File: config.mk
export PLATFORM = ihp-sg13g2
export DESIGN_NAME = power_sequencer
export DESIGN_NICKNAME = d
export VERILOG_FILES = /design/src/rtl/power_sequencer.sv
export SDC_FILE = /design/constraint.sdc
export NUM_CORES = 1
export LEC_CHECK = 0
export ABC_CLOCK_PERIOD_IN_PS = 3500
export BUFFER_PORTS_ARGS = -buffer_cell sg13g2_buf_4
export CAP_MARGIN = 20
export CORE_MARGIN = 20
export CORE_UTILIZATION = 35
export DETAILED_ROUTE_END_ITERATION = 16
export PLACE_DENSITY = 0.54
export REMOVE_ABC_BUFFERS = 1
export SLEW_MARGIN = 30
export SYNTH_ARGS = -nofsm -noshare
export SYNTH_HDL_FRONTEND = slang
export SYNTH_SLANG_ARGS = --single-unit
export TNS_END_PERCENT = 1
File: constraint.sdc
create_clock -name i_clk -period 3.5 [get_ports i_clk]
set_input_delay 0.35 -clock i_clk [delete_from_list [all_inputs] [get_ports i_clk]]
set_output_delay 0.35 -clock i_clk [all_outputs]
set_load 0.01 [all_outputs]
File: src/rtl/power_sequencer.sv
// power_sequencer: brings three supply stages up in order, watches their good signals and
// shuts them down in reverse. The optional AUTO_RETRY_EN build retries after a fault, up to three attempts in total.
module power_sequencer #(
  parameter int STAGE_TIMEOUT  = 4160000,
  parameter int SETTLE_DELAY   = 416000,
  parameter int SHUTDOWN_DELAY = 41600
) (
  input  logic       i_clk,
  input  logic       i_rst,
  input  logic       i_enable,
  input  logic       i_clearFault,
  input  logic [2:0] i_stageGood,
  output logic [2:0] o_stageEnable,
  output logic       o_sequenceDone,
  output logic       o_fault,
  output logic [1:0] o_faultStage,
  output logic       o_faultType,
  output logic [2:0] o_state
);

  localparam int MAX_AB    = (STAGE_TIMEOUT > SETTLE_DELAY) ? STAGE_TIMEOUT : SETTLE_DELAY;
  localparam int MAX_DELAY = (MAX_AB > SHUTDOWN_DELAY) ? MAX_AB : SHUTDOWN_DELAY;
  localparam int CW        = (MAX_DELAY > 1) ? $clog2(MAX_DELAY) : 1;

  localparam logic [CW-1:0] TIMEOUT_LAST  = CW'(STAGE_TIMEOUT - 1);
  localparam logic [CW-1:0] SETTLE_LAST   = CW'(SETTLE_DELAY - 1);
  localparam logic [CW-1:0] SHUTDOWN_LAST = CW'(SHUTDOWN_DELAY - 1);
  localparam logic [CW-1:0] COUNT_MAX     = '1;

  typedef enum logic [2:0] {
    IDLE     = 3'd0,
    RAMP     = 3'd1,
    SETTLE   = 3'd2,
    RUNNING  = 3'd3,
    SHUTDOWN = 3'd4,
    FAULT    = 3'd5
  } state_t;

  state_t        stateReg;
  logic [1:0]    stageIdx;
  logic [CW-1:0] countReg;

  logic          goodK;
  logic [CW-1:0] countInc;
  logic [1:0]    stageUp;
  logic [1:0]    stageDown;
  logic [1:0]    firstLow;
  logic          faultHit;
  logic [1:0]    faultStageNow;
  logic          faultTypeNow;

`ifdef AUTO_RETRY_EN
  logic [1:0] retryCount;
  logic       retryArmed;
`endif

  assign goodK     = i_stageGood[stageIdx];
  assign countInc  = (countReg == COUNT_MAX) ? countReg : countReg + 1'b1;
  assign stageUp   = stageIdx + 2'd1;
  assign stageDown = stageIdx - 2'd1;
  assign o_state   = stateReg;

  // Lowest-numbered stage that has lost good while running.
  always_comb begin
    firstLow = 2'd3;
    if (!i_stageGood[1]) firstLow = 2'd2;
    if (!i_stageGood[0]) firstLow = 2'd1;
  end

  always_comb begin
    faultHit      = 1'b0;
    faultStageNow = stageUp;
    faultTypeNow  = 1'b0;
    case (stateReg)
      RAMP:    faultHit = !goodK && (countReg == TIMEOUT_LAST);
      SETTLE: begin
        faultHit     = !goodK;
        faultTypeNow = 1'b1;
      end
      RUNNING: begin
        faultHit      = (i_stageGood != 3'b111);
        faultTypeNow  = 1'b1;
        faultStageNow = firstLow;
      end
      default: faultHit = 1'b0;
    endcase
  end

  always_ff @(posedge i_clk) begin
    if (i_rst) begin
      stateReg       <= IDLE;
      stageIdx       <= 2'd0;
      countReg       <= '0;
      o_stageEnable  <= 3'b000;
      o_sequenceDone <= 1'b0;
      o_fault        <= 1'b0;
      o_faultStage   <= 2'd0;
      o_faultType    <= 1'b0;
`ifdef AUTO_RETRY_EN
      retryCount     <= 2'd0;
      retryArmed     <= 1'b0;
`endif
    end else if (faultHit) begin
      // Only the first fault is recorded; shutdown starts at the stage being worked on.
      o_fault <= 1'b1;
      if (!o_fault) begin
        o_faultStage <= faultStageNow;
        o_faultType  <= faultTypeNow;
      end
      o_sequenceDone          <= 1'b0;
      o_stageEnable[stageIdx] <= 1'b0;
      stateReg                <= SHUTDOWN;
      countReg                <= '0;
`ifdef AUTO_RETRY_EN
      if (retryCount != 2'd3) retryCount <= retryCount + 2'd1;
`endif
    end else begin
      case (stateReg)
        IDLE: begin
`ifdef AUTO_RETRY_EN
          if (i_enable && (!o_fault || retryArmed)) begin
            stageIdx         <= 2'd0;
            o_stageEnable[0] <= 1'b1;
            stateReg         <= RAMP;
            countReg         <= '0;
            retryArmed       <= 1'b0;
          end else if (o_fault) begin
            stateReg   <= FAULT;
            retryArmed <= 1'b0;
            countReg   <= '0;
          end
`else
          if (i_enable && !o_fault) begin
            stageIdx         <= 2'd0;
            o_stageEnable[0] <= 1'b1;
            stateReg         <= RAMP;
            countReg         <= '0;
          end
`endif
        end
        RAMP: begin
          if (!i_enable) begin
            o_stageEnable[stageIdx] <= 1'b0;
            stateReg                <= SHUTDOWN;
            countReg                <= '0;
          end else if (goodK) begin
            stateReg <= SETTLE;
            countReg <= '0;
          end else begin
            countReg <= countInc;
          end
        end
        SETTLE: begin
          if (!i_enable) begin
            o_stageEnable[stageIdx] <= 1'b0;
            stateReg                <= SHUTDOWN;
            countReg                <= '0;
          end else if (countReg == SETTLE_LAST) begin
            countReg <= '0;
            if (stageIdx == 2'd2) begin
              stateReg       <= RUNNING;
              o_sequenceDone <= 1'b1;
`ifdef AUTO_RETRY_EN
              retryCount     <= 2'd0;
`endif
            end else begin
              stageIdx               <= stageUp;
              o_stageEnable[stageUp] <= 1'b1;
              stateReg               <= RAMP;
            end
          end else begin
            countReg <= countInc;
          end
        end
        RUNNING: begin
          if (!i_enable) begin
            o_sequenceDone   <= 1'b0;
            o_stageEnable[2] <= 1'b0;
            stageIdx         <= 2'd2;
            stateReg         <= SHUTDOWN;
            countReg         <= '0;
          end
        end
        SHUTDOWN: begin
          // Good-signal drops are expected here and deliberately not monitored.
          if (countReg == SHUTDOWN_LAST) begin
            countReg <= '0;
            if (stageIdx != 2'd0) begin
              stageIdx                 <= stageDown;
              o_stageEnable[stageDown] <= 1'b0;
            end else begin
              stateReg <= o_fault ? FAULT : IDLE;
            end
          end else begin
            countReg <= countInc;
          end
        end
        FAULT: begin
          if (i_clearFault && !i_enable) begin
            o_fault      <= 1'b0;
            o_faultStage <= 2'd0;
            o_faultType  <= 1'b0;
            stateReg     <= IDLE;
            countReg     <= '0;
`ifdef AUTO_RETRY_EN
            retryCount   <= 2'd0;
          end else if (i_enable && (retryCount != 2'd3)) begin
            if (countReg == TIMEOUT_LAST) begin
              stateReg   <= IDLE;
              retryArmed <= 1'b1;
              countReg   <= '0;
            end else begin
              countReg <= countInc;
            end
`endif
          end
        end
        default: stateReg <= IDLE;
      endcase
    end
  end

endmodule

File: ihp-sg13g2_excerpts/config.mk
# Excerpt of ihp-sg13g2/config.mk
# A value set with ?= is a default, which the design's own settings replace.
export DONT_USE_CELLS += \
sg13g2_lgcp_1 \
sg13g2_sighold \
sg13g2_slgcp_1 \
sg13g2_dfrbp_2
export IO_PLACER_V ?= Metal2
export IO_PLACER_H ?= Metal3
export CORE_MARGIN ?= 17.5
export PLACE_DENSITY ?= 0.65
export MIN_ROUTING_LAYER    ?= Metal2
export MAX_ROUTING_LAYER    ?= Metal5
File: ihp-sg13g2_excerpts/tech.lef
# Excerpt of ihp-sg13g2/lef/sg13g2_tech.lef
LAYER Metal2
  TYPE ROUTING ;
  DIRECTION VERTICAL ;
  PITCH 0.48 ;
  WIDTH 0.20 ;
END Metal2
LAYER Metal3
  TYPE ROUTING ;
  DIRECTION HORIZONTAL ;
  PITCH 0.42 ;
  WIDTH 0.20 ;
END Metal3
LAYER Metal4
  TYPE ROUTING ;
  DIRECTION VERTICAL ;
  PITCH 0.48 ;
  WIDTH 0.20 ;
END Metal4
LAYER Metal5
  TYPE ROUTING ;
  DIRECTION HORIZONTAL ;
  PITCH 0.42 ;
  WIDTH 0.20 ;
END Metal5
# Excerpt of ihp-sg13g2/lef/sg13g2_stdcell.lef
SITE CoreSite
  CLASS CORE ;
  SIZE 0.48 BY 3.78 ;
END CoreSite
File: ihp-sg13g2_excerpts/setRC.tcl
# Excerpt of ihp-sg13g2/setRC.tcl
# kohm/um and pF/um, for estimates until the routed wires are extracted.
set_layer_rc -layer Metal2 -resistance 2.53519E-03 -capacitance 1.69121E-04
set_layer_rc -layer Metal3 -resistance 1.54329E-03 -capacitance 1.82832E-04
set_layer_rc -layer Metal4 -resistance 6.31424E-04 -capacitance 1.66454E-04
set_layer_rc -layer Metal5 -resistance 6.84051E-04 -capacitance 8.57431E-05
set_wire_rc -signal -resistance 2.07259E-03 -capacitance 1.73072E-04
set_wire_rc -clock -resistance 2.48603E-03 -capacitance 1.44812E-04
File: ihp-sg13g2_excerpts/cells.lib
/* Parts of the Liberty data used for synthesis and timing (excerpt, values as in the source). It
   holds, for a selection of cell families, the type with the most total area after synthesis of run
   1. Some cells of the worst setup path after layout of run 1 are included. Some of that path's
   arcs have their delay table, with only the index points near the path's slews and loads. The
   other tables are samples, cut to their first index points. Everything else is left out. */
/* ihp-sg13g2/lib/sg13g2_stdcell_typ_1p20V_25C.lib */
library (sg13g2_stdcell_typ_1p20V_25C) {
  delay_model : table_lookup;
  capacitive_load_unit (1,pf);
  leakage_power_unit : "1pW";
  time_unit : "1ns";
  voltage_unit : "1V";
  input_threshold_pct_fall : 50;
  input_threshold_pct_rise : 50;
  nom_temperature : 25;
  nom_voltage : 1.2;
  output_threshold_pct_fall : 50;
  output_threshold_pct_rise : 50;
  slew_lower_threshold_pct_fall : 20;
  slew_lower_threshold_pct_rise : 20;
  slew_upper_threshold_pct_fall : 80;
  slew_upper_threshold_pct_rise : 80;
  operating_conditions (sg13g2_stdcell_typ_1p20V_25C) {
    process : 1;
    temperature : 25;
    voltage : 1.2;
  }
  power_lut_template (POWER_7x7ds1) {
    variable_1 : input_transition_time;
    variable_2 : total_output_net_capacitance;
  }
  lu_table_template (TIMING_DELAY_7x7ds1) {
    variable_1 : input_net_transition;
    variable_2 : total_output_net_capacitance;
  }
  power_lut_template (passive_POWER_7x1ds1) {
    variable_1 : input_transition_time;
  }
  cell (sg13g2_a21oi_1) {
    area : 9.072;
    cell_leakage_power : 114.477;
    pin (Y) {
      direction : "output";
      function : "!((A1*A2)+B1)";
    }
    pin (A1) {
      direction : "input";
      capacitance : 0.00301392;
    }
    pin (A2) {
      direction : "input";
      capacitance : 0.00304949;
    }
    pin (B1) {
      direction : "input";
      capacitance : 0.00287829;
    }
  }
  cell (sg13g2_dfrbpq_1) {
    area : 48.9888;
    cell_leakage_power : 510.516;
    pin (Q) {
      direction : "output";
      function : "IQ";
      timing () {
        related_pin : "CLK";
        timing_sense : non_unate;
        timing_type : rising_edge;
        cell_rise (TIMING_DELAY_7x7ds1) {
          index_1 ("0.0186, 0.0966");
          index_2 ("0.0234, 0.039");
          values ( \
            "0.221556, 0.264872", \
            "0.259702, 0.303134" \
          );
        }
      }
    }
    pin (CLK) {
      direction : "input";
      capacitance : 0.00276968;
      internal_power () {
        rise_power (passive_POWER_7x1ds1) {
          index_1 ("0.0186, 0.0966");
          values ( \
            "0.0110468, 0.0106605" \
          );
        }
      }
    }
    pin (D) {
      direction : "input";
      capacitance : 0.00141962;
    }
    pin (RESET_B) {
      direction : "input";
      capacitance : 0.00508666;
    }
    ff (IQ,IQN) {
      clear : "RESET_B'";
      clocked_on : "CLK";
      next_state : "D";
    }
  }
  cell (sg13g2_nand4_1) {
    area : 10.8864;
    pin (Y) {
      direction : "output";
      function : "!(A*B*C*D)";
      timing () {
        related_pin : "A";
        timing_sense : negative_unate;
        timing_type : combinational;
        cell_fall (TIMING_DELAY_7x7ds1) {
          index_1 ("0.0966, 0.174");
          index_2 ("0.001, 0.0234, 0.039");
          values ( \
            "0.0832838, 0.269501, 0.392465", \
            "0.101703, 0.302745, 0.426483" \
          );
        }
      }
    }
    pin (A) {
      direction : "input";
      capacitance : 0.00287103;
    }
    pin (B) {
      direction : "input";
      capacitance : 0.00301034;
    }
    pin (C) {
      direction : "input";
      capacitance : 0.00302907;
    }
    pin (D) {
      direction : "input";
      capacitance : 0.00299934;
    }
  }
  cell (sg13g2_nor2_1) {
    area : 7.2576;
    cell_leakage_power : 82.9235;
    pin (Y) {
      direction : "output";
      function : "!(A+B)";
    }
    pin (A) {
      direction : "input";
      capacitance : 0.00304068;
    }
    pin (B) {
      direction : "input";
      capacitance : 0.00291906;
    }
  }
  cell (sg13g2_nor3_1) {
    area : 9.072;
    pin (Y) {
      direction : "output";
      function : "!(A+B+C)";
      timing () {
        related_pin : "A";
        timing_sense : negative_unate;
        timing_type : combinational;
        cell_fall (TIMING_DELAY_7x7ds1) {
          index_1 ("0.0186, 0.0966, 0.174");
          index_2 ("0.001, 0.0234");
          values ( \
            "0.0278029, 0.0786997", \
            "0.0590057, 0.125673", \
            "0.0774816, 0.161785" \
          );
        }
      }
    }
    pin (A) {
      direction : "input";
      capacitance : 0.00301098;
    }
    pin (B) {
      direction : "input";
      capacitance : 0.00302226;
    }
    pin (C) {
      direction : "input";
      capacitance : 0.00289876;
    }
  }
  cell (sg13g2_o21ai_1) {
    area : 9.072;
    cell_leakage_power : 126.64;
    pin (Y) {
      direction : "output";
      function : "!((A1+A2)*B1)";
      internal_power () {
        related_pin : "B1";
        rise_power (POWER_7x7ds1) {
          index_1 ("0.0186, 0.0966");
          index_2 ("0.001, 0.0234, 0.039");
          values ( \
            "0.00172614, 0.00224959, 0.00224182", \
            "0.00156982, 0.00200902, 0.00204874" \
          );
        }
      }
    }
    pin (A1) {
      direction : "input";
      capacitance : 0.00337155;
    }
    pin (A2) {
      direction : "input";
      capacitance : 0.0033406;
    }
    pin (B1) {
      direction : "input";
      capacitance : 0.00320963;
    }
  }
  cell (sg13g2_or3_1) {
    area : 12.7008;
    pin (X) {
      direction : "output";
      function : "(A+B+C)";
      timing () {
        related_pin : "A";
        timing_sense : positive_unate;
        timing_type : combinational;
        cell_fall (TIMING_DELAY_7x7ds1) {
          index_1 ("0.0186, 0.0966, 0.174");
          index_2 ("0.001, 0.0234");
          values ( \
            "0.132965, 0.207909", \
            "0.159973, 0.235072", \
            "0.178827, 0.255109" \
          );
        }
      }
    }
    pin (A) {
      direction : "input";
      capacitance : 0.00259423;
    }
    pin (B) {
      direction : "input";
      capacitance : 0.00252763;
    }
    pin (C) {
      direction : "input";
      capacitance : 0.00240308;
    }
  }
}
Word-level counts from Yosys, hierarchy flattened
Index checks and enable logic that the tools add are counted.
{"block": "totals", "ff_bits": 35, "out_inout_bits": 11, "word_cells": 160, "input_bits": 7}
{"block": "classes", "magnitude_cmp": 6, "n_mux": 69, "reduce_logical": 31, "n_bitwise": 6, "addsub": 3, "n_eq_ne": 34}
{"op": "$mux W22", "n": 9}
{"op": "$pmux W22 S6", "n": 1}
{"op": "$mux W3", "n": 18}
{"op": "$eq A22 B22 Y1 const B", "n": 2}
{"op": "$ne A3 B3 Y1 const B", "n": 10}
{"op": "$mux W2", "n": 14}
{"op": "$reduce_and A7 Y1", "n": 4}
{"op": "$add A22 B1 Y22 const B", "n": 1}
{"op": "$eq A22 B16 Y1 const B", "n": 1}
{"op": "$eq A22 B19 Y1 const B", "n": 1}
{"op": "$ne A2 B2 Y1 const B", "n": 11}
{"op": "$pmux W3 S6", "n": 1}
{"op": "$mux W1", "n": 16}
{"op": "$ne A4 B4 Y1 const B", "n": 3}
{"op": "$reduce_bool A5 Y1", "n": 2}
{"op": "$lt A2 B3 Y1 const B", "n": 3}
{"op": "$reduce_and A9 Y1", "n": 1}
{"op": "$pmux W1 S4", "n": 2}
{"op": "$pmux W2 S4", "n": 1}
{"op": "$reduce_bool A2 Y1", "n": 4}
{"op": "$reduce_bool A4 Y1", "n": 2}
{"op": "$and A3 B3 Y3", "n": 2}
{"op": "$demux W1 S2", "n": 3}
{"op": "$eq A3 B2 Y1 const B", "n": 2}
{"op": "22 further kinds", "n": 35}

Logic depth before layout (Yosys ltp)
Gate-level depths: netlist of run 1.
{"block": "logic_depth", "ltp_word": 11, "mapped_depth": 9}

Least setup slack after synthesis of run 1
Ideal clock, no wire load.
{"block": "synth_timing", "path_kind": "register to register", "from": "reg countReg[0]", "to": "reg o_stageEnable[2]", "synth_period_minus_slack_ps": 1460, "arrival_time_ps": 1338, "setup_ps": 122, "stages_incl_launch_ff": 8, "path_slack_ps": 2040, "n_path_buf": 1, "path_cell_list": "dfrbpq_1 nand4_1 or3_1 buf_4 nor4_2 a21oi_2 a221oi_1 mux2_1"}
{"block": "synth_via", "elab_chain_cells": 5, "word_cells_on_any_way": 14, "classes_between": "eq/ne: 9; mux: 2; reduce/logical: 3"}
{"element": "start, declared", "line_no": "41", "text": "logic [CW-1:0] countReg;"}
{"element": "start signal, assigned", "line_no": "150", "text": "countReg <= countInc;"}
{"element": "start signal, assigned", "line_no": "172", "text": "countReg <= countInc;"}
{"element": "start signal, assigned", "line_no": "195", "text": "countReg <= countInc;"}
{"element": "$eq A22 B22 Y1", "line_no": "75", "text": "RAMP: faultHit = !goodK && (countReg == TIMEOUT_LAST);"}
{"element": "$logic_and A1 B1 Y1", "line_no": "75"}
{"element": "$pmux W1 S3", "line_no": "74", "text": "case (stateReg)"}
{"element": "$ne A4 B4 Y1 (no source line), or another cell as far along"}
{"element": "$reduce_and A7 Y1 (no source line)"}
{"element": "end signal, assigned", "line_no": "94", "text": "o_stageEnable <= 3'b000;"}
{"element": "end signal, assigned by index", "line_no": "111", "text": "o_stageEnable[stageIdx] <= 1'b0;"}
{"element": "end signal, assigned by index", "line_no": "143", "text": "o_stageEnable[stageIdx] <= 1'b0;"}
{"element": "end, declared", "line_no": "13", "text": "output logic [2:0] o_stageEnable,"}
Parallel ways exist; a longest one is shown, timed or not.
A chain may end at the register's enable or synchronous reset.

Final worst setup path of run 1
{"block": "layout_timing", "from": "reg countReg[0]", "to": "reg countReg[15]"}
{"block": "layout_via", "elab_chain_cells": 5, "word_cells_on_any_way": 15, "classes_between": "add/sub: 1; eq/ne: 4; mux: 8; reduce/logical: 2"}
{"element": "$add A22 B1 Y22 / $eq A22 B22 Y1 (equally long branches)", "line_no": "58", "text": "assign countInc = (countReg == COUNT_MAX) ? countReg : countReg + 1'b1;"}
{"element": "$mux W22", "line_no": "58"}
{"element": "$mux W22, on equally long branches", "line_no": "158, 146"}
{"element": "$mux W22, on equally long branches", "line_no": "154, 142"}
{"element": "$pmux W22 S6", "line_no": "118", "text": "case (stateReg)"}
Parallel ways exist; a longest one is shown, timed or not.

Use of the excerpt's cells after synthesis of run 1
{"lib_cell": "dfrbpq_1", "n": 35, "area_um2": 1714.6}
{"lib_cell": "o21ai_1", "n": 55, "area_um2": 499.0}
{"lib_cell": "a21oi_1", "n": 43, "area_um2": 390.1}
{"lib_cell": "nor2_1", "n": 34, "area_um2": 246.8}
{"lib_cell": "nand4_1", "n": 12, "area_um2": 130.6}
{"lib_cell": "nor3_1", "n": 12, "area_um2": 108.9}
{"lib_cell": "or3_1", "n": 2, "area_um2": 25.4}
{"lib_cell": "types not in the excerpt (27)", "n": 194, "area_um2": 1933.7}
{"lib_cell": "total", "n": 387, "area_um2": 5049.0}

Worst setup path after layout of run 1, arc by arc
Extracted parasitics: loads include the wires, and delays are computed at the effective capacitance, not at the whole load.
{"block": "layout_launch", "path_kind": "register to register", "launch_clk_at_ns": 0.2285}
{"lib_cell": "dfrbpq_1", "arc": "CLK -> Q", "edges": "rise -> rise", "input_wire_delay_ns": 0.0000, "in_slew_ns": 0.0399, "output_load_pF": 0.0296, "arc_delay_ns": 0.2490, "out_arrival_ns": 0.4775}
{"lib_cell": "nand4_1", "arc": "A -> Y", "edges": "rise -> fall", "input_wire_delay_ns": 0.0003, "in_slew_ns": 0.1255, "output_load_pF": 0.0116, "arc_delay_ns": 0.1808, "out_arrival_ns": 0.6586}
{"lib_cell": "or3_1", "arc": "A -> X", "edges": "fall -> fall", "input_wire_delay_ns": 0.0001, "in_slew_ns": 0.1665, "output_load_pF": 0.0143, "arc_delay_ns": 0.2222, "out_arrival_ns": 0.8809}
{"lib_cell": "nor4_2", "arc": "A -> Y", "edges": "fall -> rise", "input_wire_delay_ns": 0.0001, "in_slew_ns": 0.0693, "output_load_pF": 0.0251, "arc_delay_ns": 0.2724, "out_arrival_ns": 1.1534}
{"lib_cell": "a21oi_2", "arc": "A2 -> Y", "edges": "rise -> fall", "input_wire_delay_ns": 0.0006, "in_slew_ns": 0.2669, "output_load_pF": 0.0378, "arc_delay_ns": 0.2118, "out_arrival_ns": 1.3658}
{"lib_cell": "nand2b_1", "arc": "B -> Y", "edges": "fall -> rise", "input_wire_delay_ns": 0.0005, "in_slew_ns": 0.1550, "output_load_pF": 0.0184, "arc_delay_ns": 0.1382, "out_arrival_ns": 1.5044}
{"lib_cell": "buf_1", "arc": "A -> X", "edges": "rise -> rise", "input_wire_delay_ns": 0.0003, "in_slew_ns": 0.1114, "output_load_pF": 0.0410, "arc_delay_ns": 0.2019, "out_arrival_ns": 1.7065}
{"lib_cell": "buf_1", "arc": "A -> X", "edges": "rise -> rise", "input_wire_delay_ns": 0.0009, "in_slew_ns": 0.1721, "output_load_pF": 0.0405, "arc_delay_ns": 0.2174, "out_arrival_ns": 1.9248}
{"lib_cell": "nor3_1", "arc": "A -> Y", "edges": "rise -> fall", "input_wire_delay_ns": 0.0012, "in_slew_ns": 0.1706, "output_load_pF": 0.0023, "arc_delay_ns": 0.0816, "out_arrival_ns": 2.0075}
{"block": "layout_capture", "arrival_time_ns": 2.0076, "t_required_ns": 3.6139, "path_slack_ns": 1.6064}

==> impl_metrics.csv, run 1 <==
group,metric,value,unit
status,status,"complete, no violations",
synthesis,syn_inst,387,
drt,vias_per_cell,6.478,
drt,wirelength,11.09,mm
setup_path,crit_start,"countReg[0]",
pwr,leakage,530.0,nW
cts,insertion_delay,0.24,ns
placed_design,placed_area,0.005509,mm²
floorplanning,die-area,0.02564,mm²
pwr,power_density,233.3,mW/mm²
sta,clock_skew,0.01575,ns
floorplanning,core_area,0.01401,mm²
synthesis,synth_cell_types,34,
setup_path,r2r_end,"countReg[15]",
global_route,grt_pass1_wl,17.84,mm
synthesis,synth_top_flop_cell,"dfrbpq_1",
cts,htreeDepth,3,
setup_path,critPathKind,"reg2reg",
setup_path,crit_chain,"nand4_1 -> or3_1 -> nor4_2 -> a21oi_2 -> nand2b_1 -> buf_1 -> buf_1 -> nor3_1",
finish,nets,458,
cts,ctsHoldBuffers,0,
finish,stdcell_count,454,
global_route,gr-total-overflow,0,
drt,final_antenna_net_count,0,
setup_path,crit_end,"countReg[15]",
drt,vias,2941,
setup_path,reg2reg_depth,8,
sta,fin_crit_sh,54.10,%
pwr,peakVddDrop,3.126,mV
placed_design,dp.cells,440,
setup_path,slowest_delay,0.27,ns
global_route,grt_usage,5.995,%
cts,cts_tree,"done",
setup_path,end_kind,"flip-flop",
global_route,antenna_found_initial,0,
finish,final_area,0.005666,mm²
placed_design,io_buffers,17,
floorplanning,std_cell_rows,31,
finish,area_delta_synth_final,12.22,%
cts,cts_setup_buffers,0,
setup_path,cp-start-kind,"flip-flop",
drt,wire_per_inst,24.44,µm
finish,drive_gt1_share,7.709,%
cts,clk_pin_slew,0.04,ns
drt,drt-initial-drc-count,194,
job,maxCapViolations,0,
sta,worst_pin_slew,0.4488,ns
setup_path,worstPathRequired,3.61,ns
setup_path,cp.arrival,2.01,ns
placed_design,dp_worst_setup_slack,1.588,ns
cts,clkSinkCount,35,
global_route,grt_max_degree,9,
sta,holdWs,0.3176,ns
placed_design,hpwl,8.597,mm
setup_path,critical_path.max_fanout,8,
sta,rsz0062_at_grt,"no",
finish,fin_util,40.46,%
cts,cts_root_buf,"buf_4",
synthesis,ys_seq_area_share,33.96,%
sta,fmax,528.1,MHz
sta,hold_violations,0,
pwr,p_total,1.322,mW
sta,setup_viol,0,
sta,fin_ws,1.606,ns
drt,drc,0,
synthesis,syn_area_per_cell,13.05,µm²
sta,slew-limit-headroom,82.10,%
sta,fin_crit,1.894,ns
synthesis,synth_seq_cells,35,
drt,dr.pass1.iters,4,
setup_path,cp_slowest_cell,"nor4_2",
floorplanning,tap-cell-count,0,
finish,diodes,0,
floorplanning,num_io_pins,18,
sta,finalMaxSlewViolations,0,
floorplanning,initial_core_util,36.05,%
setup_path,r2r_start,"countReg[0]",
synthesis,yosys_warnings,1,
sta,tns,0,ns
setup_path,r2r_slack,1.61,ns
placed_design,place.gp.congestion,0.4663,
floorplanning,die_x,160.1,µm
cts,cts_inserted_buffers,9,
cts,cts-resized-gates,0,
sta,drv_fanout,0,
synthesis,syn_area,0.005049,mm²
hold_path,worst_hold_path_type,"reg2reg",
floorplanning,die_h,160.1,µm
cts,clockBufferDepth,2,
global_route,grt_pass1_vias,2880,
setup_path,cpMostUsedCell,"buf_1",
-- layout by cell type (no fill, tap or decap), drive strengths merged --
cell type	n
a21o	9
mux2	9
nor3	12
a21oi	44
nand3	24
or2	2
nand2	29
and3	8
nand2b	12
o21ai	55
and4	2
and2	9
tiehi	35
nand4	12
a221oi	6
a22oi	12
nor4	6
or3	4
nor2	35
nor2b	17
inv	21
dfrbpq	35
nand3b	6
buf	50
-- Yosys cell counts (2+ instances only) --
cell / instances / area, µm²
o21ai_1: 55 / 499.0
a21oi_1: 43 / 390.1
dfrbpq_1: 35 / 1715
nor2_1: 34 / 246.8
nand2_1: 29 / 210.5
nand3_1: 24 / 217.7
nor2b_1: 17 / 154.2
buf_1: 15 / 108.9
inv_1: 15 / 81.65
a22oi_1: 12 / 130.2
nand2b_1: 12 / 108.9
nand4_1: 12 / 130.6
nor3_1: 12 / 108.9
a21o_1: 9 / 114.3
and2_1: 9 / 81.65
and3_1: 8 / 101.6
mux2_1: 8 / 145.2
a221oi_1: 6 / 87.09
nand3b_1: 6 / 76.20
nor4_1: 5 / 54.43
buf_4: 3 / 43.55
and4_1: 2 / 29.03
buf_2: 2 / 18.14
or2_2: 2 / 21.77
or3_1: 2 / 25.40
or3_2: 2 / 29.03
-- worst max-delay path, delay by kind of cell, from the launching register on --
family          cells  cell delay, ns
simple gates        5            0.89
buf+inv             2            0.42
flops               1            0.25
compound gates      1            0.21
-- state kept, by name, summed over array words and instances (netlist names) --
name            cells
o_sequenceDone      1
o_fault             1
o_stageEnable       3
o_faultStage        2
o_state             3
countReg           22
stageIdx            2
o_faultType         1
-- cells by family (layout without fill, tap and decap cells) --
group / after synthesis / after routing / synth area share (%)
simple gates: 178 / 178 / 32.27
mux: 9 / 9 / 3.270
compound gates: 126 / 126 / 24.46
other cells: 1 / 35 / 0.1437
flops: 35 / 35 / 33.96
buf+inv: 38 / 71 / 5.893
-- cell type report --
| cell class | count | area (µm²) |
|---|---|---|
| clock buffers | 9 | 130.6 |
| clock inverters | 5 | 27.22 |
| repair buffers | 41 | 420.9 |
| flip-flops and latches | 35 | 1715 |
| tie cells | 35 | 254.0 |
| fillers | 933 | 8339 |
| multi-input cells | 313 | 3030 |
| inverters | 16 | 88.91 |
-- per-layer routing --
metal / global-route usage [%] / up-vias / wire length [µm]
Metal5: 0 / - / 0
Metal2: 15.56 / 1345 / 5821
Metal1: - / 1517 / -
Metal4: 0.03529 / 0 / 481
Metal3: 9.147 / 79 / 4791
-- power breakdown --
part / switching, mW / internal (mW) / total [mW]
clock: 0.111 / 0.0987 / 0.210
sequential: 0.0222 / 0.580 / 0.603
combinational: 0.308 / 0.200 / 0.509
total: 0.442 / 0.880 / 1.32
-- worst min-delay path by stage --
stage | from | to | depth (start not counted)
after floorplan | countReg[18] | countReg[18] | 2
after global placement | countReg[7] | countReg[7] | 2
after detailed placement | countReg[18] | countReg[18] | 2
after CTS | o_faultType | o_faultType | 2
after global routing | i_rst | o_stageEnable[2] | 3
final | countReg[7] | countReg[7] | 2
No activity file was read; power rests on OpenSTA's default activity.
==> inputs of run 2 (changes only) <==
--- a/config.mk
+++ b/config.mk
@@ -5,13 +5,13 @@
 export SDC_FILE = /design/constraint.sdc
 export NUM_CORES = 1
 export LEC_CHECK = 0
-export ABC_CLOCK_PERIOD_IN_PS = 3500
+export ABC_CLOCK_PERIOD_IN_PS = 1550
 export BUFFER_PORTS_ARGS = -buffer_cell sg13g2_buf_4
 export CAP_MARGIN = 20
 export CORE_MARGIN = 20
 export CORE_UTILIZATION = 35
 export DETAILED_ROUTE_END_ITERATION = 16
-export PLACE_DENSITY = 0.54
+export PLACE_DENSITY = 0.56
 export REMOVE_ABC_BUFFERS = 1
 export SLEW_MARGIN = 30
 export SYNTH_ARGS = -nofsm -noshare
==> constraint.sdc (replaced) <==
create_clock -name i_clk -period 1.55 [get_ports i_clk]
set_input_delay 0.155 -clock i_clk [delete_from_list [all_inputs] [get_ports i_clk]]
set_output_delay 0.155 -clock i_clk [all_outputs]
set_load 0.01 [all_outputs]
==> impl_metrics.csv, run 2 (same netlist as run 1, synthesis figures left out) <==
group,metric,value,unit
status,status,"complete, no violations",
drt,metal3WireLength,4.944,mm
setup_path,cp-start-kind,"flip-flop",
setup_path,cp_top_family,"simple AND/OR/NAND/NOR gates",
global_route,grt_max_degree,9,
setup_path,reg2reg_depth,7,
setup_path,cp_slowest_cell,"nor4_2",
cts,clk_pin_slew,0.05,ns
drt,vias,3205,
setup_path,crit_cells,7,
floorplanning,die_x,160.1,µm
setup_path,critPathBufInv,1,
pwr,peakVddDrop,11.82,mV
placed_design,place.gp.congestion,0.4794,
finish,register_area,0.001716,mm²
global_route,grt_pass1_vias,3044,
finish,multi_input_area,0.003063,mm²
finish,fillers,929,
job,maxCapViolations,0,
finish,fin_util,43.80,%
setup_path,slowest_delay,0.23,ns
cts,cts_root_buf,"buf_4",
cts,cts_inserted_buffers,9,
cts,htreeDepth,3,
sta,worst_pin_slew,0.2236,ns
global_route,grt_usage,6.383,%
cts,insertion_delay,0.23,ns
drt,wl_metal2,6.392,mm
drt,drc,0,
setup_path,critical_path.max_fanout,5,
pwr,power_density,514.6,mW/mm²
global_route,antenna_found_initial,0,
cts,cts-resized-gates,0,
floorplanning,die-area,0.02564,mm²
floorplanning,tap-cell-count,0,
finish,final_area,0.006134,mm²
finish,area_delta_synth_final,21.49,%
sta,rsz0062_at_grt,"yes",
setup_path,cp.arrival,1.61,ns
finish,mostFrequentLayoutCells,"buf_1, o21ai_1, a21oi_1",
finish,diodes,0,
cts,clockBufferDepth,2,
sta,slew-limit-headroom,91.08,%
sta,setup_viol,0,
finish,top_register,"countReg",
finish,largest_reg_flops,22,
floorplanning,num_io_pins,18,
placed_design,placed_area,0.005939,mm²
sta,fin_crit_sh,96.13,%
finish,drive_gt1_share,10.78,%
floorplanning,core_area,0.01401,mm²
placed_design,hpwl,9.502,mm
drt,dr.pass1.iters,4,
floorplanning,die_h,160.1,µm
global_route,gr-total-overflow,0,
hold_path,worst_hold_path_type,"in2reg",
sta,clock_skew,0.009210,ns
setup_path,end_kind,"flip-flop",
drt,wire_per_inst,24.09,µm
cts,cts_setup_buffers,0,
setup_path,crit_chain,"buf_1 -> nand3_1 -> or2_2 -> nor4_2 -> a21oi_2 -> a221oi_1 -> mux2_1",
cts,clkSinkCount,35,
finish,final_common_cell,"buf_1",
cts,cts_tree,"done",
pwr,leakage,505.6,nW
floorplanning,std_cell_rows,31,
sta,fmax,671.1,MHz
setup_path,critPathKind,"reg2reg",
floorplanning,initial_core_util,36.05,%
sta,drv_fanout,0,
sta,hold_violations,0,
pwr,p_total,3.157,mW
placed_design,dp.cells,487,
drt,wl_metal4,702,µm
hold_path,holdPathStages,3,
finish,nets,505,
drt,drt-initial-drc-count,236,
placed_design,io_buffers,17,
global_route,grt_pass1_wl,18.91,mm
drt,wirelength,12.07,mm
drt,final_antenna_net_count,0,
sta,holdWs,0.1790,ns
setup_path,worstPathRequired,1.67,ns
cts,ctsHoldBuffers,0,
sta,fin_crit,1.490,ns
drt,vias_per_cell,6.397,
sta,finalMaxSlewViolations,0,
finish,stdcell_count,501,
## run 2: cell count changes in the layout (fill, tap and decap cells not counted), sizes merged
cell / delta
buf: +47
## run 2: area by class of cell
cell class | count | share of cell area (%)
inverter | 16 | 1.449
timing repair buffer | 88 | 13.93
tie | 35 | 4.141
sequential | 35 | 27.98
multi-input combinational | 313 | 49.93
clock buffer | 9 | 2.130
clock inverter | 5 | 0.4437
## run 2: per-stage QoR
step           setup TNS, ns  setup WS, ns
3_5_place_dp               0       0.04726
3_3_place_gp               0       0.07797
4_1_cts                    0       0.05152
5_1_grt              -0.1830      -0.04804
6_report                   0       0.05992
2_1_floorplan              0       0.07103
## run 2: power breakdown
part | switching, mW | internal (mW) | total (mW)
clock | 0.249 | 0.223 | 0.472
combinational | 0.735 | 0.569 | 1.30
sequential | 0.0679 | 1.31 | 1.38
## run 2: worst reg2reg max path, stage delays in order (launching register included)
cell      delay [ns]
dfrbpq_1        0.22
buf_1           0.11
nand3_1         0.10
or2_2           0.16
nor4_2          0.23
a21oi_2         0.17
a221oi_1        0.21
mux2_1          0.20
## run 2: final timing paths
path,startpoint,to,slack [ns]
min,i_rst,o_stageEnable[1],0.18
max,countReg[21],o_stageEnable[1],0.06
min reg2reg,o_faultType,o_faultType,0.32
max reg2reg,countReg[21],o_stageEnable[1],0.06
## run 2: routing by layer
metal / track usage, % / part of all wire, % / vias up
Metal1: - / - / 1612
Metal2: 17.43 / 53 / 1461
Metal3: 8.945 / 41 / 129
Metal4: 0.2118 / 5.8 / 3
Metal5: 0 / 0.24 / -
==> inputs of run 3 (changes only) <==
--- a/config.mk
+++ b/config.mk
@@ -5,7 +5,7 @@
 export SDC_FILE = /design/constraint.sdc
 export NUM_CORES = 1
 export LEC_CHECK = 0
-export ABC_CLOCK_PERIOD_IN_PS = 1550
+export ABC_CLOCK_PERIOD_IN_PS = 1300
 export BUFFER_PORTS_ARGS = -buffer_cell sg13g2_buf_4
 export CAP_MARGIN = 20
 export CORE_MARGIN = 20
==> constraint.sdc (replaced) <==
create_clock -name i_clk -period 1.3 [get_ports i_clk]
set_input_delay 0.13 -clock i_clk [delete_from_list [all_inputs] [get_ports i_clk]]
set_output_delay 0.13 -clock i_clk [all_outputs]
set_load 0.01 [all_outputs]
==> impl_metrics.csv, run 3 (same netlist as run 1, synthesis figures left out) <==
group,metric,value,unit
setup_path,r2r_end,"o_stageEnable[1]",
placed_design,dp.cells,569,
drt,dr.pass1.iters,4,
cts,clk_pin_slew,0.04,ns
global_route,grt_usage,6.886,%
drt,drc,0,
setup_path,r2r_slack,-0.10,ns
cts,cts_tree,"done",
pwr,leakage,462.5,nW
status,status,"finished, violations left",
setup_path,slowest_delay,0.23,ns
setup_path,critPathKind,"reg2reg",
global_route,grtUsagemetal4,0.08823,%
finish,mostFrequentLayoutCells,"buf_1, o21ai_1, a21oi_1",
hold_path,worst_hold_path_type,"in2reg",
cts,cts_root_buf,"buf_4",
finish,nets,599,
global_route,gr-total-overflow,0,
sta,rsz0062_at_grt,"yes",
finish,top_register,"countReg",
setup_path,crit_chain,"nand4_1 -> or3_1 -> nor4_2 -> a21oi_2 -> a221oi_1 -> mux2_1",
drt,wirelength,12.75,mm
finish,diodes,0,
sta,finalMaxSlewViolations,0,
status,violations,"setup timing",
setup_path,cp_slowest_cell,"a221oi_1",
sta,drv_fanout,0,
drt,vias_per_cell,5.852,
global_route,grtUsagemetal3,10.16,%
placed_design,io_buffers,17,
global_route,grt_pass1_wl,20.51,mm
global_route,grt_pass1_vias,3378,
global_route,grt_max_degree,9,
setup_path,critical_path.max_fanout,4,
pwr,p_total,4.040,mW
setup_path,cp_top_family,"simple AND/OR/NAND/NOR gates",
floorplanning,die_h,160.1,µm
cts,ctsHoldBuffers,0,
pwr,power_density,574.6,mW/mm²
sta,slew-limit-headroom,91.27,%
hold_path,holdPathEnd,"o_stageEnable[1]",
sta,fin_crit_sh,107.8,%
floorplanning,core_area,0.01401,mm²
finish,largest_reg_flops,22,
setup_path,cp-start-kind,"flip-flop",
floorplanning,initial_core_util,36.05,%
setup_path,crit_cells,6,
cts,clockBufferDepth,2,
floorplanning,num_io_pins,18,
global_route,grtUsagemetal2,18.28,%
drt,vias,3482,
finish,fin_util,50.20,%
placed_design,placed_area,0.006610,mm²
sta,hold_violations,0,
cts,htreeDepth,3,
drt,final_antenna_net_count,0,
global_route,antenna_found_initial,0,
placed_design,place.gp.congestion,0.4865,
pwr,peakVddDrop,9.399,mV
job,maxCapViolations,0,
global_route,top_usage_layer,"Metal2",
hold_path,hp-start,"i_rst",
sta,fin_crit,1.401,ns
sta,clock_skew,0.008164,ns
setup_path,reg2reg_depth,6,
sta,fmax,713.8,MHz
sta,worst_pin_slew,0.2188,ns
setup_path,worstPathRequired,1.43,ns
placed_design,hpwl,10.24,mm
sta,setup_viol,33,
drt,drt-initial-drc-count,204,
finish,area_delta_synth_final,39.24,%
finish,final_common_cell,"buf_1",
floorplanning,std_cell_rows,31,
cts,cts_inserted_buffers,9,
setup_path,critPathBufInv,0,
floorplanning,tap-cell-count,0,
finish,final_area,0.007031,mm²
cts,clkSinkCount,35,
hold_path,holdPathStages,3,
finish,drive_gt1_share,17.98,%
sta,holdWs,0.1488,ns
cts,insertion_delay,0.24,ns
drt,wire_per_inst,21.43,µm
setup_path,r2r_start,"countReg[7]",
floorplanning,die_x,160.1,µm
finish,stdcell_count,595,
floorplanning,die-area,0.02564,mm²
setup_path,end_kind,"flip-flop",
setup_path,cp.arrival,1.53,ns
sta,fin_ws,-0.1009,ns
==> run 3: how the worst max path moves through the flow <==
stage	from	end	slack (ns)
floorplan	countReg[0]	o_stageEnable[2]	-0.18
CTS	countReg[0]	o_stageEnable[2]	-0.1
global route	o_state[0]	o_stageEnable[2]	-0.17
finish	countReg[7]	o_stageEnable[1]	-0.10
global placement	countReg[8]	stageIdx[1]	-0.22
detailed placement	countReg[17]	stageIdx[1]	-0.27
==> run 3: power breakdown <==
group          total (mW)  switching [mW]  internal, mW
clock network       0.576           0.310         0.266
logic                1.82           0.935         0.887
registers            1.64          0.0711          1.57
==> run 3: repair_timing <==
item                                   4_1_cts  5_1_grt
setup endpoints to repair                   33       35
pin swaps                                   23       20
endpoints found under the hold margin        0        0
resized for setup                           23       24
setup buffers                                3        9
==> run 3: worst register-to-register path: stages, from the launching register on <==
cell and delay [ns]:
dfrbpq_1 0.19, nand4_1 0.15, or3_1 0.19, nor4_2 0.19, a21oi_2 0.13, a221oi_1 0.23, mux2_1 0.20
==> run 3: cell type report <==
cell class	count	area [µm²]
inverter	16	90.72
clock buffer	9	130.6
clock inverter	5	27.22
multi-input combinational	313	3126
timing repair buffer	182	1666
fill	877	6975
sequential	35	1736
tie	35	254.0
==> run 3: per-layer routing <==
layer	part of all wire [%]	wire length (µm)	vias to the layer above
Metal4	6.5	830	2
Metal2	52	6670	1558
Metal3	41	5245	113
Metal5	0.024	3	-
Metal1	-	-	1809
==> run 3: metrics by stage <==
| stage | setup WS (ns) | TNS (ns) |
|---|---|---|
| floorplan | -0.1790 | -4.071 |
| global placement | -0.2177 | -2.631 |
| detailed placement | -0.2737 | -3.242 |
| CTS | -0.09812 | -1.966 |
| global route | -0.1673 | -4.693 |
| finish | -0.1009 | -1.989 |
